**src/rtl/cpu_defs_pkg.sv**
```systemverilog
// Shared CPU definitions: opcode constants, ALU operation codes, the control
// sequencer step encoding, and helpers that classify an opcode and map it to
// the ALU operation it needs. Imported by the control sequencer, the datapath
// and the benches.
package cpu_defs;

  // Instruction opcodes (IR[31:27])
  localparam logic [4:0] OP_ADD  = 5'b00011;
  localparam logic [4:0] OP_SUB  = 5'b00100;
  localparam logic [4:0] OP_AND  = 5'b00101;
  localparam logic [4:0] OP_OR   = 5'b00110;
  localparam logic [4:0] OP_ROR  = 5'b00111;
  localparam logic [4:0] OP_ROL  = 5'b01000;
  localparam logic [4:0] OP_SHR  = 5'b01001;
  localparam logic [4:0] OP_SHRA = 5'b01010;
  localparam logic [4:0] OP_SHL  = 5'b01011;
  localparam logic [4:0] OP_ADDI = 5'b01100;
  localparam logic [4:0] OP_ANDI = 5'b01101;
  localparam logic [4:0] OP_ORI  = 5'b01110;
  localparam logic [4:0] OP_MUL  = 5'b01111;
  localparam logic [4:0] OP_DIV  = 5'b10000;
  localparam logic [4:0] OP_NEG  = 5'b10001;
  localparam logic [4:0] OP_NOT  = 5'b10010;
  localparam logic [4:0] OP_HALT = 5'b11011;

  // ALU operation codes; 7 is reserved and never produced
  localparam logic [3:0] ALU_ADD  = 4'd0;
  localparam logic [3:0] ALU_SUB  = 4'd1;
  localparam logic [3:0] ALU_AND  = 4'd2;
  localparam logic [3:0] ALU_OR   = 4'd3;
  localparam logic [3:0] ALU_SHR  = 4'd4;
  localparam logic [3:0] ALU_SHRA = 4'd5;
  localparam logic [3:0] ALU_SHL  = 4'd6;
  localparam logic [3:0] ALU_ROR  = 4'd8;
  localparam logic [3:0] ALU_ROL  = 4'd9;
  localparam logic [3:0] ALU_MUL  = 4'd10;
  localparam logic [3:0] ALU_DIV  = 4'd11;
  localparam logic [3:0] ALU_NEG  = 4'd12;
  localparam logic [3:0] ALU_NOT  = 4'd13;

  // Sequencer steps: T0-T2 fetch, T3-T6 execute, HALTED idle
  typedef enum logic [2:0] {
    T0, T1, T2, T3, T4, T5, T6, HALTED
  } state_t;

  // Execute-sequence families
  typedef enum logic [2:0] {
    CLS_REG, CLS_IMM, CLS_MULDIV, CLS_UNARY, CLS_HALT, CLS_NOP
  } op_class_t;

  function automatic op_class_t op_class(input logic [4:0] op);
    case (op)
      OP_ADD, OP_SUB, OP_AND, OP_OR, OP_ROR, OP_ROL,
      OP_SHR, OP_SHRA, OP_SHL:     return CLS_REG;
      OP_ADDI, OP_ANDI, OP_ORI:    return CLS_IMM;
      OP_MUL, OP_DIV:              return CLS_MULDIV;
      OP_NEG, OP_NOT:              return CLS_UNARY;
      OP_HALT:                     return CLS_HALT;
      default:                     return CLS_NOP;
    endcase
  endfunction

  function automatic logic [3:0] alu_op_of(input logic [4:0] op);
    case (op)
      OP_SUB:           return ALU_SUB;
      OP_AND, OP_ANDI:  return ALU_AND;
      OP_OR,  OP_ORI:   return ALU_OR;
      OP_SHR:           return ALU_SHR;
      OP_SHRA:          return ALU_SHRA;
      OP_SHL:           return ALU_SHL;
      OP_ROR:           return ALU_ROR;
      OP_ROL:           return ALU_ROL;
      OP_MUL:           return ALU_MUL;
      OP_DIV:           return ALU_DIV;
      OP_NEG:           return ALU_NEG;
      OP_NOT:           return ALU_NOT;
      default:          return ALU_ADD;
    endcase
  endfunction

endpackage

```
**src/rtl/reg_select_decode.sv**
```systemverilog
// One-hot register strobe decoder.
//   en     : 1 to assert a strobe, 0 forces all-zero output
//   sel    : 4-bit register index
//   onehot : NREGS-wide strobe vector, at most one bit set
module reg_select_decode #(
  parameter int NREGS = 16
) (
  input  logic             en,
  input  logic [3:0]       sel,
  output logic [NREGS-1:0] onehot
);

  always_comb begin
    onehot = '0;
    if (en && (int'(sel) < NREGS)) onehot[sel] = 1'b1;
  end

endmodule

```
**src/rtl/control_sequencer.sv**
```systemverilog
// Hardwired control unit for the datapath. Fetches over T0-T2, then sequences
// the execute steps for register, immediate, mul/div and unary instructions.
// All strobes are combinational in the current step and the IR fields.
//   clock, clear       : clock and synchronous active-high reset (restart at T0)
//   IR                 : instruction register contents from the datapath
//   Stop               : halt request, honoured at the instruction boundary
//   Run                : 1 while sequencing, 0 once halted
//   PCout..Cout        : single-bit datapath strobes
//   RegisterImmediate  : sign-extended IR[18:0]
//   ALUop              : ALU operation for the current step
//   Rin, Rout          : one-hot register load/drive strobes
module control_sequencer
  import cpu_defs::*;
#(
  parameter int NREGS = 16,
  parameter int ALUW  = 4
) (
  input  logic             clock,
  input  logic             clear,
  input  logic [31:0]      IR,
  input  logic             Stop,
  output logic             Run,
  output logic             PCout,
  output logic             PCin,
  output logic             IncPC,
  output logic             MARin,
  output logic             Read,
  output logic             MDRin,
  output logic             MDRout,
  output logic             IRin,
  output logic             Yin,
  output logic             Zlowin,
  output logic             Zhighin,
  output logic             Zlowout,
  output logic             Zhighout,
  output logic             HIin,
  output logic             LOin,
  output logic             Cout,
  output logic [31:0]      RegisterImmediate,
  output logic [ALUW-1:0]  ALUop,
  output logic [NREGS-1:0] Rin,
  output logic [NREGS-1:0] Rout
);

  state_t     state, next_state;
  op_class_t  cls;
  logic [4:0] opcode;
  logic [3:0] ra, rb, rc;
  logic [ALUW-1:0] alu_code;
  logic       rin_en, rout_en;
  logic [3:0] rin_sel, rout_sel;
  logic       last_step;

  assign opcode   = IR[31:27];
  assign ra       = IR[26:23];
  assign rb       = IR[22:19];
  assign rc       = IR[18:15];
  assign cls      = op_class(opcode);
  assign alu_code = ALUW'(alu_op_of(opcode));

  assign RegisterImmediate = {{13{IR[18]}}, IR[18:0]};
  assign Run = clear || (state != HALTED);

  always_ff @(posedge clock) begin
    if (clear) state <= T0;
    else       state <= next_state;
  end

  always_comb begin
    next_state = state;
    last_step  = 1'b0;
    PCout = 1'b0; PCin = 1'b0; IncPC = 1'b0; MARin = 1'b0;
    Read = 1'b0; MDRin = 1'b0; MDRout = 1'b0; IRin = 1'b0;
    Yin = 1'b0; Zlowin = 1'b0; Zhighin = 1'b0; Zlowout = 1'b0;
    Zhighout = 1'b0; HIin = 1'b0; LOin = 1'b0; Cout = 1'b0;
    ALUop    = '0;
    rin_en   = 1'b0;
    rin_sel  = ra;
    rout_en  = 1'b0;
    rout_sel = rb;

    case (state)
      T0: begin
        PCout = 1'b1; MARin = 1'b1; IncPC = 1'b1; Zlowin = 1'b1;
        next_state = T1;
      end
      T1: begin
        Zlowout = 1'b1; PCin = 1'b1; Read = 1'b1; MDRin = 1'b1;
        next_state = T2;
      end
      T2: begin
        MDRout = 1'b1; IRin = 1'b1;
        next_state = T3;
      end
      T3: begin
        case (cls)
          CLS_REG, CLS_IMM: begin
            rout_en = 1'b1; rout_sel = rb; Yin = 1'b1;
            next_state = T4;
          end
          CLS_MULDIV: begin
            rout_en = 1'b1; rout_sel = ra; Yin = 1'b1;
            next_state = T4;
          end
          CLS_UNARY: begin
            rout_en = 1'b1; rout_sel = rb; ALUop = alu_code; Zlowin = 1'b1;
            next_state = T4;
          end
          CLS_HALT: next_state = HALTED;
          default:  last_step = 1'b1;   // undefined opcode: nop
        endcase
      end
      T4: begin
        case (cls)
          CLS_REG: begin
            rout_en = 1'b1; rout_sel = rc; ALUop = alu_code; Zlowin = 1'b1;
            next_state = T5;
          end
          CLS_IMM: begin
            Cout = 1'b1; ALUop = alu_code; Zlowin = 1'b1;
            next_state = T5;
          end
          CLS_MULDIV: begin
            rout_en = 1'b1; rout_sel = rb; ALUop = alu_code;
            Zlowin = 1'b1; Zhighin = 1'b1;
            next_state = T5;
          end
          CLS_UNARY: begin
            Zlowout = 1'b1; rin_en = 1'b1; rin_sel = ra;
            last_step = 1'b1;
          end
          default: next_state = T0;
        endcase
      end
      T5: begin
        case (cls)
          CLS_REG, CLS_IMM: begin
            Zlowout = 1'b1; rin_en = 1'b1; rin_sel = ra;
            last_step = 1'b1;
          end
          CLS_MULDIV: begin
            Zlowout = 1'b1; LOin = 1'b1;
            next_state = T6;
          end
          default: next_state = T0;
        endcase
      end
      T6: begin
        Zhighout = 1'b1; HIin = 1'b1;
        last_step = 1'b1;
      end
      HALTED: next_state = HALTED;
      default: next_state = T0;
    endcase

    // Stop only takes effect at the instruction boundary
    if (last_step) next_state = Stop ? HALTED : T0;

    // clear overrides whatever the current step decodes to
    if (clear) begin
      next_state = T0;
      PCout = 1'b0; PCin = 1'b0; IncPC = 1'b0; MARin = 1'b0;
      Read = 1'b0; MDRin = 1'b0; MDRout = 1'b0; IRin = 1'b0;
      Yin = 1'b0; Zlowin = 1'b0; Zhighin = 1'b0; Zlowout = 1'b0;
      Zhighout = 1'b0; HIin = 1'b0; LOin = 1'b0; Cout = 1'b0;
      ALUop   = '0;
      rin_en  = 1'b0;
      rout_en = 1'b0;
    end
  end

  reg_select_decode #(.NREGS(NREGS)) u_rin_decode (
    .en     (rin_en),
    .sel    (rin_sel),
    .onehot (Rin)
  );

  reg_select_decode #(.NREGS(NREGS)) u_rout_decode (
    .en     (rout_en),
    .sel    (rout_sel),
    .onehot (Rout)
  );

endmodule

```
**config.mk**
```make
export PLATFORM = ihp-sg13g2
export DESIGN_NAME = control_sequencer
export DESIGN_NICKNAME = d
export VERILOG_FILES = /design/src/rtl/cpu_defs_pkg.sv /design/src/rtl/reg_select_decode.sv /design/src/rtl/control_sequencer.sv
export SDC_FILE = /design/constraint.sdc
export NUM_CORES = 1
export LEC_CHECK = 0
export ABC_AREA = 1
export BUFFER_PORTS_ARGS = -buffer_cell sg13g2_buf_2
export CAP_MARGIN = 10
export CORE_MARGIN = 17
export CORE_UTILIZATION = 40
export DETAILED_ROUTE_END_ITERATION = 7
export PLACE_DENSITY_LB_ADDON = 0.3
export REMOVE_ABC_BUFFERS = 1
export SLEW_MARGIN = 20
export SYNTH_ARGS = -nofsm -noshare
export SYNTH_HDL_FRONTEND = slang
export SYNTH_SLANG_ARGS = --single-unit
```
**constraint.sdc**
```tcl
create_clock -name clock -period 3.7 [get_ports clock]
set_clock_uncertainty 0.05 [all_clocks]
set_input_delay 0 -clock clock [delete_from_list [all_inputs] [get_ports clock]]
set_output_delay 0 -clock clock [all_outputs]
set_load 0.02 [all_outputs]
```
* After elaboration in Yosys (flattened, before gate mapping)
Memories as Yosys holds them, arrays and structs flattened. Index checks and enable logic that the tools add are counted.
Operators by class: reductions and logical operators 12, muxes and demuxes 52, $lt $le $gt $ge 4, eq/ne operators 15
Operators with widths (count):
- 16-bit two-way mux | 2
- 1-bit two-way mux | 30
- 3-bit one-hot mux with 7 select lines | 1
- 4-bit two-way mux | 5
- 3-bit one-hot mux with 2 select lines | 3
- 4-bit one-hot mux with 2 select lines | 2
- 3-bit == test (second input constant) | 5
- 3-bit by 2-bit == test with 1-bit output (second input constant) | 4
- 4-bit by 5-bit < comparator with 1-bit output (second input constant) | 2
- 3-bit != test (second input constant) | 3
- 1-bit demux with 4-bit select | 2
- 4-bit by 1-bit greater-or-equal comparator with 1-bit output (second input constant) | 2
- 8-bit nonzero test | 1
- 3-bit by 1-bit == test with 1-bit output (second input constant) | 2
- 3-bit logical NOT | 2
- 3-bit two-way mux | 2
- 1-bit one-hot mux with 3 select lines | 2
- 5-bit OR reduction | 1
- 4-bit != test (second input constant) | 1
- 1-bit one-hot mux with 2 select lines | 2
- 1-bit one-hot mux with 4 select lines | 1
- 4-bit AND reduction | 1
- 2-bit OR reduction | 2
- 4-bit OR reduction | 1
- 3 further kinds | 4
Storage, ports and cells: logic and storage cells 86, input port bits 35, register bits 3, ROM bits 224, memories 2, output and inout bits 85
Memory list:
- (name not given) | words 32, width 4, read ports 1, clocked after Yosys merged registers in 0, write ports 0, line cpu_defs_pkg.sv:64 | case (op)
- (name not given) | words 32, width 3, read ports 1, clocked after Yosys merged registers in 0, write ports 0, line cpu_defs_pkg.sv:52 | case (op)

* Longest topological paths before layout
An unclocked memory read counts as a cell.
word-level depth 9, mapped depth 13

* Cells and area by module
A second synthesis with hierarchy kept.
Second synthesis, totals: cells, all modules 239, area, all modules 1995.8 µm²
Modules (own cells, without submodules):
- control_sequencer | area each 1540.4 µm², cells an instance 178, times used 1, sequential area each 147.0 µm²
- reg_select_decode at u_rout_decode | area each 239.5 µm², cells an instance 32, times used 1, sequential area each 0.0 µm²
- reg_select_decode at u_rin_decode | area each 215.9 µm², cells an instance 29, times used 1, sequential area each 0.0 µm²

* Worst setup path before layout
No wires, ideal clock.
path type register to register, start point reg state[0], end point reg state[1], data required time 3.523 ns, cell stages (with the launch flop) 11, path buffers 0, clock period less this slack 1.181 ns, arrival time 1.004 ns, path slack 2.519 ns, cell sequence dfrbpq_1 -> inv_1 -> nor3_2 -> inv_2 -> nor2_1 -> nand2_1 -> nand2_1 -> nor2_1 -> nor2b_1 -> inv_1 -> a21oi_1
On the way: cells in the longest elaborated chain, start to end 4, elaborated cells between the ends (all ways) 16
Ends and longest elaborated chain:
- start: declaration | line control_sequencer.sv:45 | state_t state, next_state;
- start signal: assignment | line control_sequencer.sv:66 | else state <= next_state;
- 3-bit == test / 3-bit by 2-bit == test with 1-bit output (equally long branches) | line control_sequencer.sv:82 | case (state)
- 1-bit one-hot mux with 4 select lines | line control_sequencer.sv:82
- 8-bit nonzero test (no line), or another cell as far along
- 4-bit AND reduction (no line)
Parallel ways exist; a longest one is shown, timed or not. A chain may end at the register's enable or synchronous reset.

* Worst setup path in the final report
start point reg state[0], end point out Rout[1]
On the way: cells in the longest elaborated chain, start to end 7, elaborated cells between the ends (all ways) 11
Ends and longest elaborated chain:
- 3-bit == test / 3-bit by 2-bit == test with 1-bit output (equally long branches) | line control_sequencer.sv:82
- 4-bit one-hot mux with 2 select lines | line control_sequencer.sv:82
- 4-bit by 5-bit < comparator with 1-bit output (implied by the code) / 4-bit by 1-bit greater-or-equal comparator with 1-bit output (equally long branches) | line reg_select_decode.sv:15 | if (en && (int'(sel) < NREGS)) onehot[sel] = 1'b1;
- 1-bit logical AND (implied by the code) | line reg_select_decode.sv:15
- 1-bit two-way mux (implied by the code) | line reg_select_decode.sv:15
- 1-bit demux with 4-bit select | line reg_select_decode.sv:15
- 16-bit two-way mux * | line reg_select_decode.sv:15
- end: declaration | line control_sequencer.sv:42 | output logic [NREGS-1:0] Rout
Every way passes the cells marked *; elsewhere a longest branch is shown, timed or not.

==> impl_metrics.ini <==
[status]
status = finished, final reports clean

[synthesis]
syn_inst = 241
synth_cell_types = 24
yosysSeqAreaShare_pct = 6.86
post_synth.cell_area_avg_um2 = 8.89
synthTopCellsByCount = buf_1 (40), nand2_1 (33), nor2_1 (32)
synth_ff_type = dfrbpq_1
netlist_area_mm2 = 0.00214
post-synth-top-count-cell = buf_1
ys_seq_elements = 3
synth_top_area_share_pct = 13.5
yosys-top-cells-area = buf_1 (14%), nand3_1 (11%), nand2_1 (11%), nor2_1 (11%), nor3_1 (9.7%)
ys_warn_count = 1
synth_area_leader_cell = buf_1

[floorplan]
taps = 0
initial_utilization_pct = 43.5
io_pins = 120
die_w_um = 107
row_count = 18
die_area_mm2 = 0.0115
die_h_um = 107
coreArea_mm2 = 0.00493

[sta]
maxSlewHeadroom_pct = 89.4
drv_fanout = 0
slew_viol_final = 0
rsz0062_at_grt = no
setup-tns-final_ns = 0
worst_slew_pin_slew_ns = 0.265
min_period_ns = 1.56
hold_viol_final = 0
timing.fmax_mhz = 642
fin_crit_sh_pct = 42.1
setup_violations = 0

[worst_setup_path]
slowest_stage = dfrbpq_1
cp_cell_sequence = inv_1 > nor3_2 > inv_2 > nor2_1 > nand3_1 > nand2_1 > nor2_1 > nor2b_2 > nand2_2 > nor2_1 > buf_2
worst_ep_arrival_time_ns = 1.51
r2r_end = state[1]
crit_type = reg2out
r2r_cells = 10
cp_common_cell = nor2_1
cpPeakStageDelay_ns = 0.24
crit_family = simple AND/OR/NAND/NOR gates
critPathLaunch = state[0]
r2r-start = state[0]
critPathMaxFanout = 8
required_ns = 3.65
setup.worst_path.end = Rout[1]
regToRegSetupSlack_ns = 2.31
cp-start-kind = register
path_depth = 11
cp_num_buf_inv = 3
endpoint_kind = primary output

[routing]
wl_um = 7080
postRouteAntennaNets = 0
wire_per_inst_um = 22.3
drtIter0Drc = 49
post-route-drc-count = 0
vias_per_cell = 5.10
drt_pass1_iterations = 4
dr_total_vias = 1618

[place]
io_buffer_count = 89
hpwlAfterDp_um = 5280
globalplace.congestion = 0.585
dpl_cell_area_mm2 = 0.00270

[cts]
cts-buffers-inserted = 3
htreeDepth = 1
cts.sinks = 3
cts_setup_buffers = 0
ctsResizeCount = 0
root_buffer = buf_4
path_clk_slew_ns = 0.03
clockBufferDepth = 2
hold_buffers = 16
clk_latency_ns = 0.15
cts_tree = built

[global_routing]
grt_pass1_wl_um = 10400
antenna_found_initial = 0
grt_max_degree = 9
overflow = 0
grt_use_total_pct = 8.19
grt_pass1_vias = 1601

[finish]
diodes = 0
layout-drive-gt1-share_pct = 38.8
largest_reg_flops = 3
design_area_mm2 = 0.00301
fin_util_pct = 61.1
top_register = state
synthToLayoutAreaGrowth_pct = 40.6
largestRegisters = state: 3 flops
nNetsFinal = 353

[power]
p_leak_nw = 136
finalPower_mw = 0.243
powerDensity_mw_per_mm2 = 80.6
ir_drop_mv = 3.58

[min_path]
holdCritPathClass = in2reg

[flow_run]
maxCapViolCount = 0
==> routing by layer <==
layer	up-vias	track usage, %	wire [µm]
Metal3	16	10.9	2550
Metal4	0	0.256	92
Metal2	716	23.2	4440
Metal5	-	0	0
Metal1	886	-	-
==> layout make-up <==
cell class                      count  area, µm²
Tie cell                            3       21.8
Inverter                           24        136
Clock buffer                        3       43.5
Timing Repair Buffer              112       1120
Multi-Input combinational cell    171       1540
Sequential cell                     3        147
Clock inverter                      1       5.44
Fill cell                         313       1920
==> through the flow <==
step / hold slack, ns / worst slack (ns) / std cells
final: 0.0615 / 2.14 / 317
after global routing: 0.0890 / 1.93 / 317
after CTS: 0.0565 / 2.14 / 317
after detailed placement: -0.0495 / 2.22 / 297
after global placement: -0.0495 / 2.23 / 297
after floorplan: -0.0500 / 2.32 / 201
==> layout by cell type, fill, tap and decap left out, types with 4 or more instances in the layout <==
| cell type | count |
|---|---|
| a21oi_1 | 6 |
| buf_1 | 7 |
| buf_2 | 89 |
| dlygate4sd3_1 | 16 |
| inv_1 | 22 |
| nand2_1 | 33 |
| nand2_2 | 14 |
| nand2b_1 | 4 |
| nand3_1 | 27 |
| nor2_1 | 32 |
| nor2_2 | 4 |
| nor2b_1 | 6 |
| nor2b_2 | 6 |
| nor3_1 | 23 |
| nor3_2 | 4 |
| o21ai_1 | 5 |
==> tightest hold or removal path, stage by stage <==
cell and delay (ns):
buf_2 0.05, nor2b_1 0.07, inv_1 0.04, a21oi_1 0.05
==> worst min-delay path by stage <==
stage	startpoint	cells after the start	slack, ns	endpoint
2_1_floorplan	IR[0]	0	-0.05	RegisterImmediate[0]
3_3_place_gp	IR[0]	0	-0.05	RegisterImmediate[0]
3_5_place_dp	IR[0]	0	-0.05	RegisterImmediate[0]
4_1_cts	Stop	4	0.06	state[0]
5_1_grt	Stop	4	0.09	state[1]
6_report	Stop	4	0.06	state[0]
==> logic make-up (layout without fill, tap and decap cells) <==
group                  count (synthesis)  after routing  synth area share (%)
AO/OA/AOI/OAI                         11             11                  4.66
other                                  1              3                 0.339
AND/OR/NAND/NOR                      159            159                  66.5
XOR/XNOR                               1              1                 0.677
flip-flops                             3              3                  6.86
buffers and inverters                 66            140                  21.0
==> report_power, final <==
| group | switching, mW | internal [mW] |
|---|---|---|
| clock network | 0.0112 | 0.0302 |
| registers | 0.00633 | 0.0523 |
| logic | 0.0869 | 0.0556 |
| total | 0.105 | 0.138 |
Power figures use the tool's default switching activity.
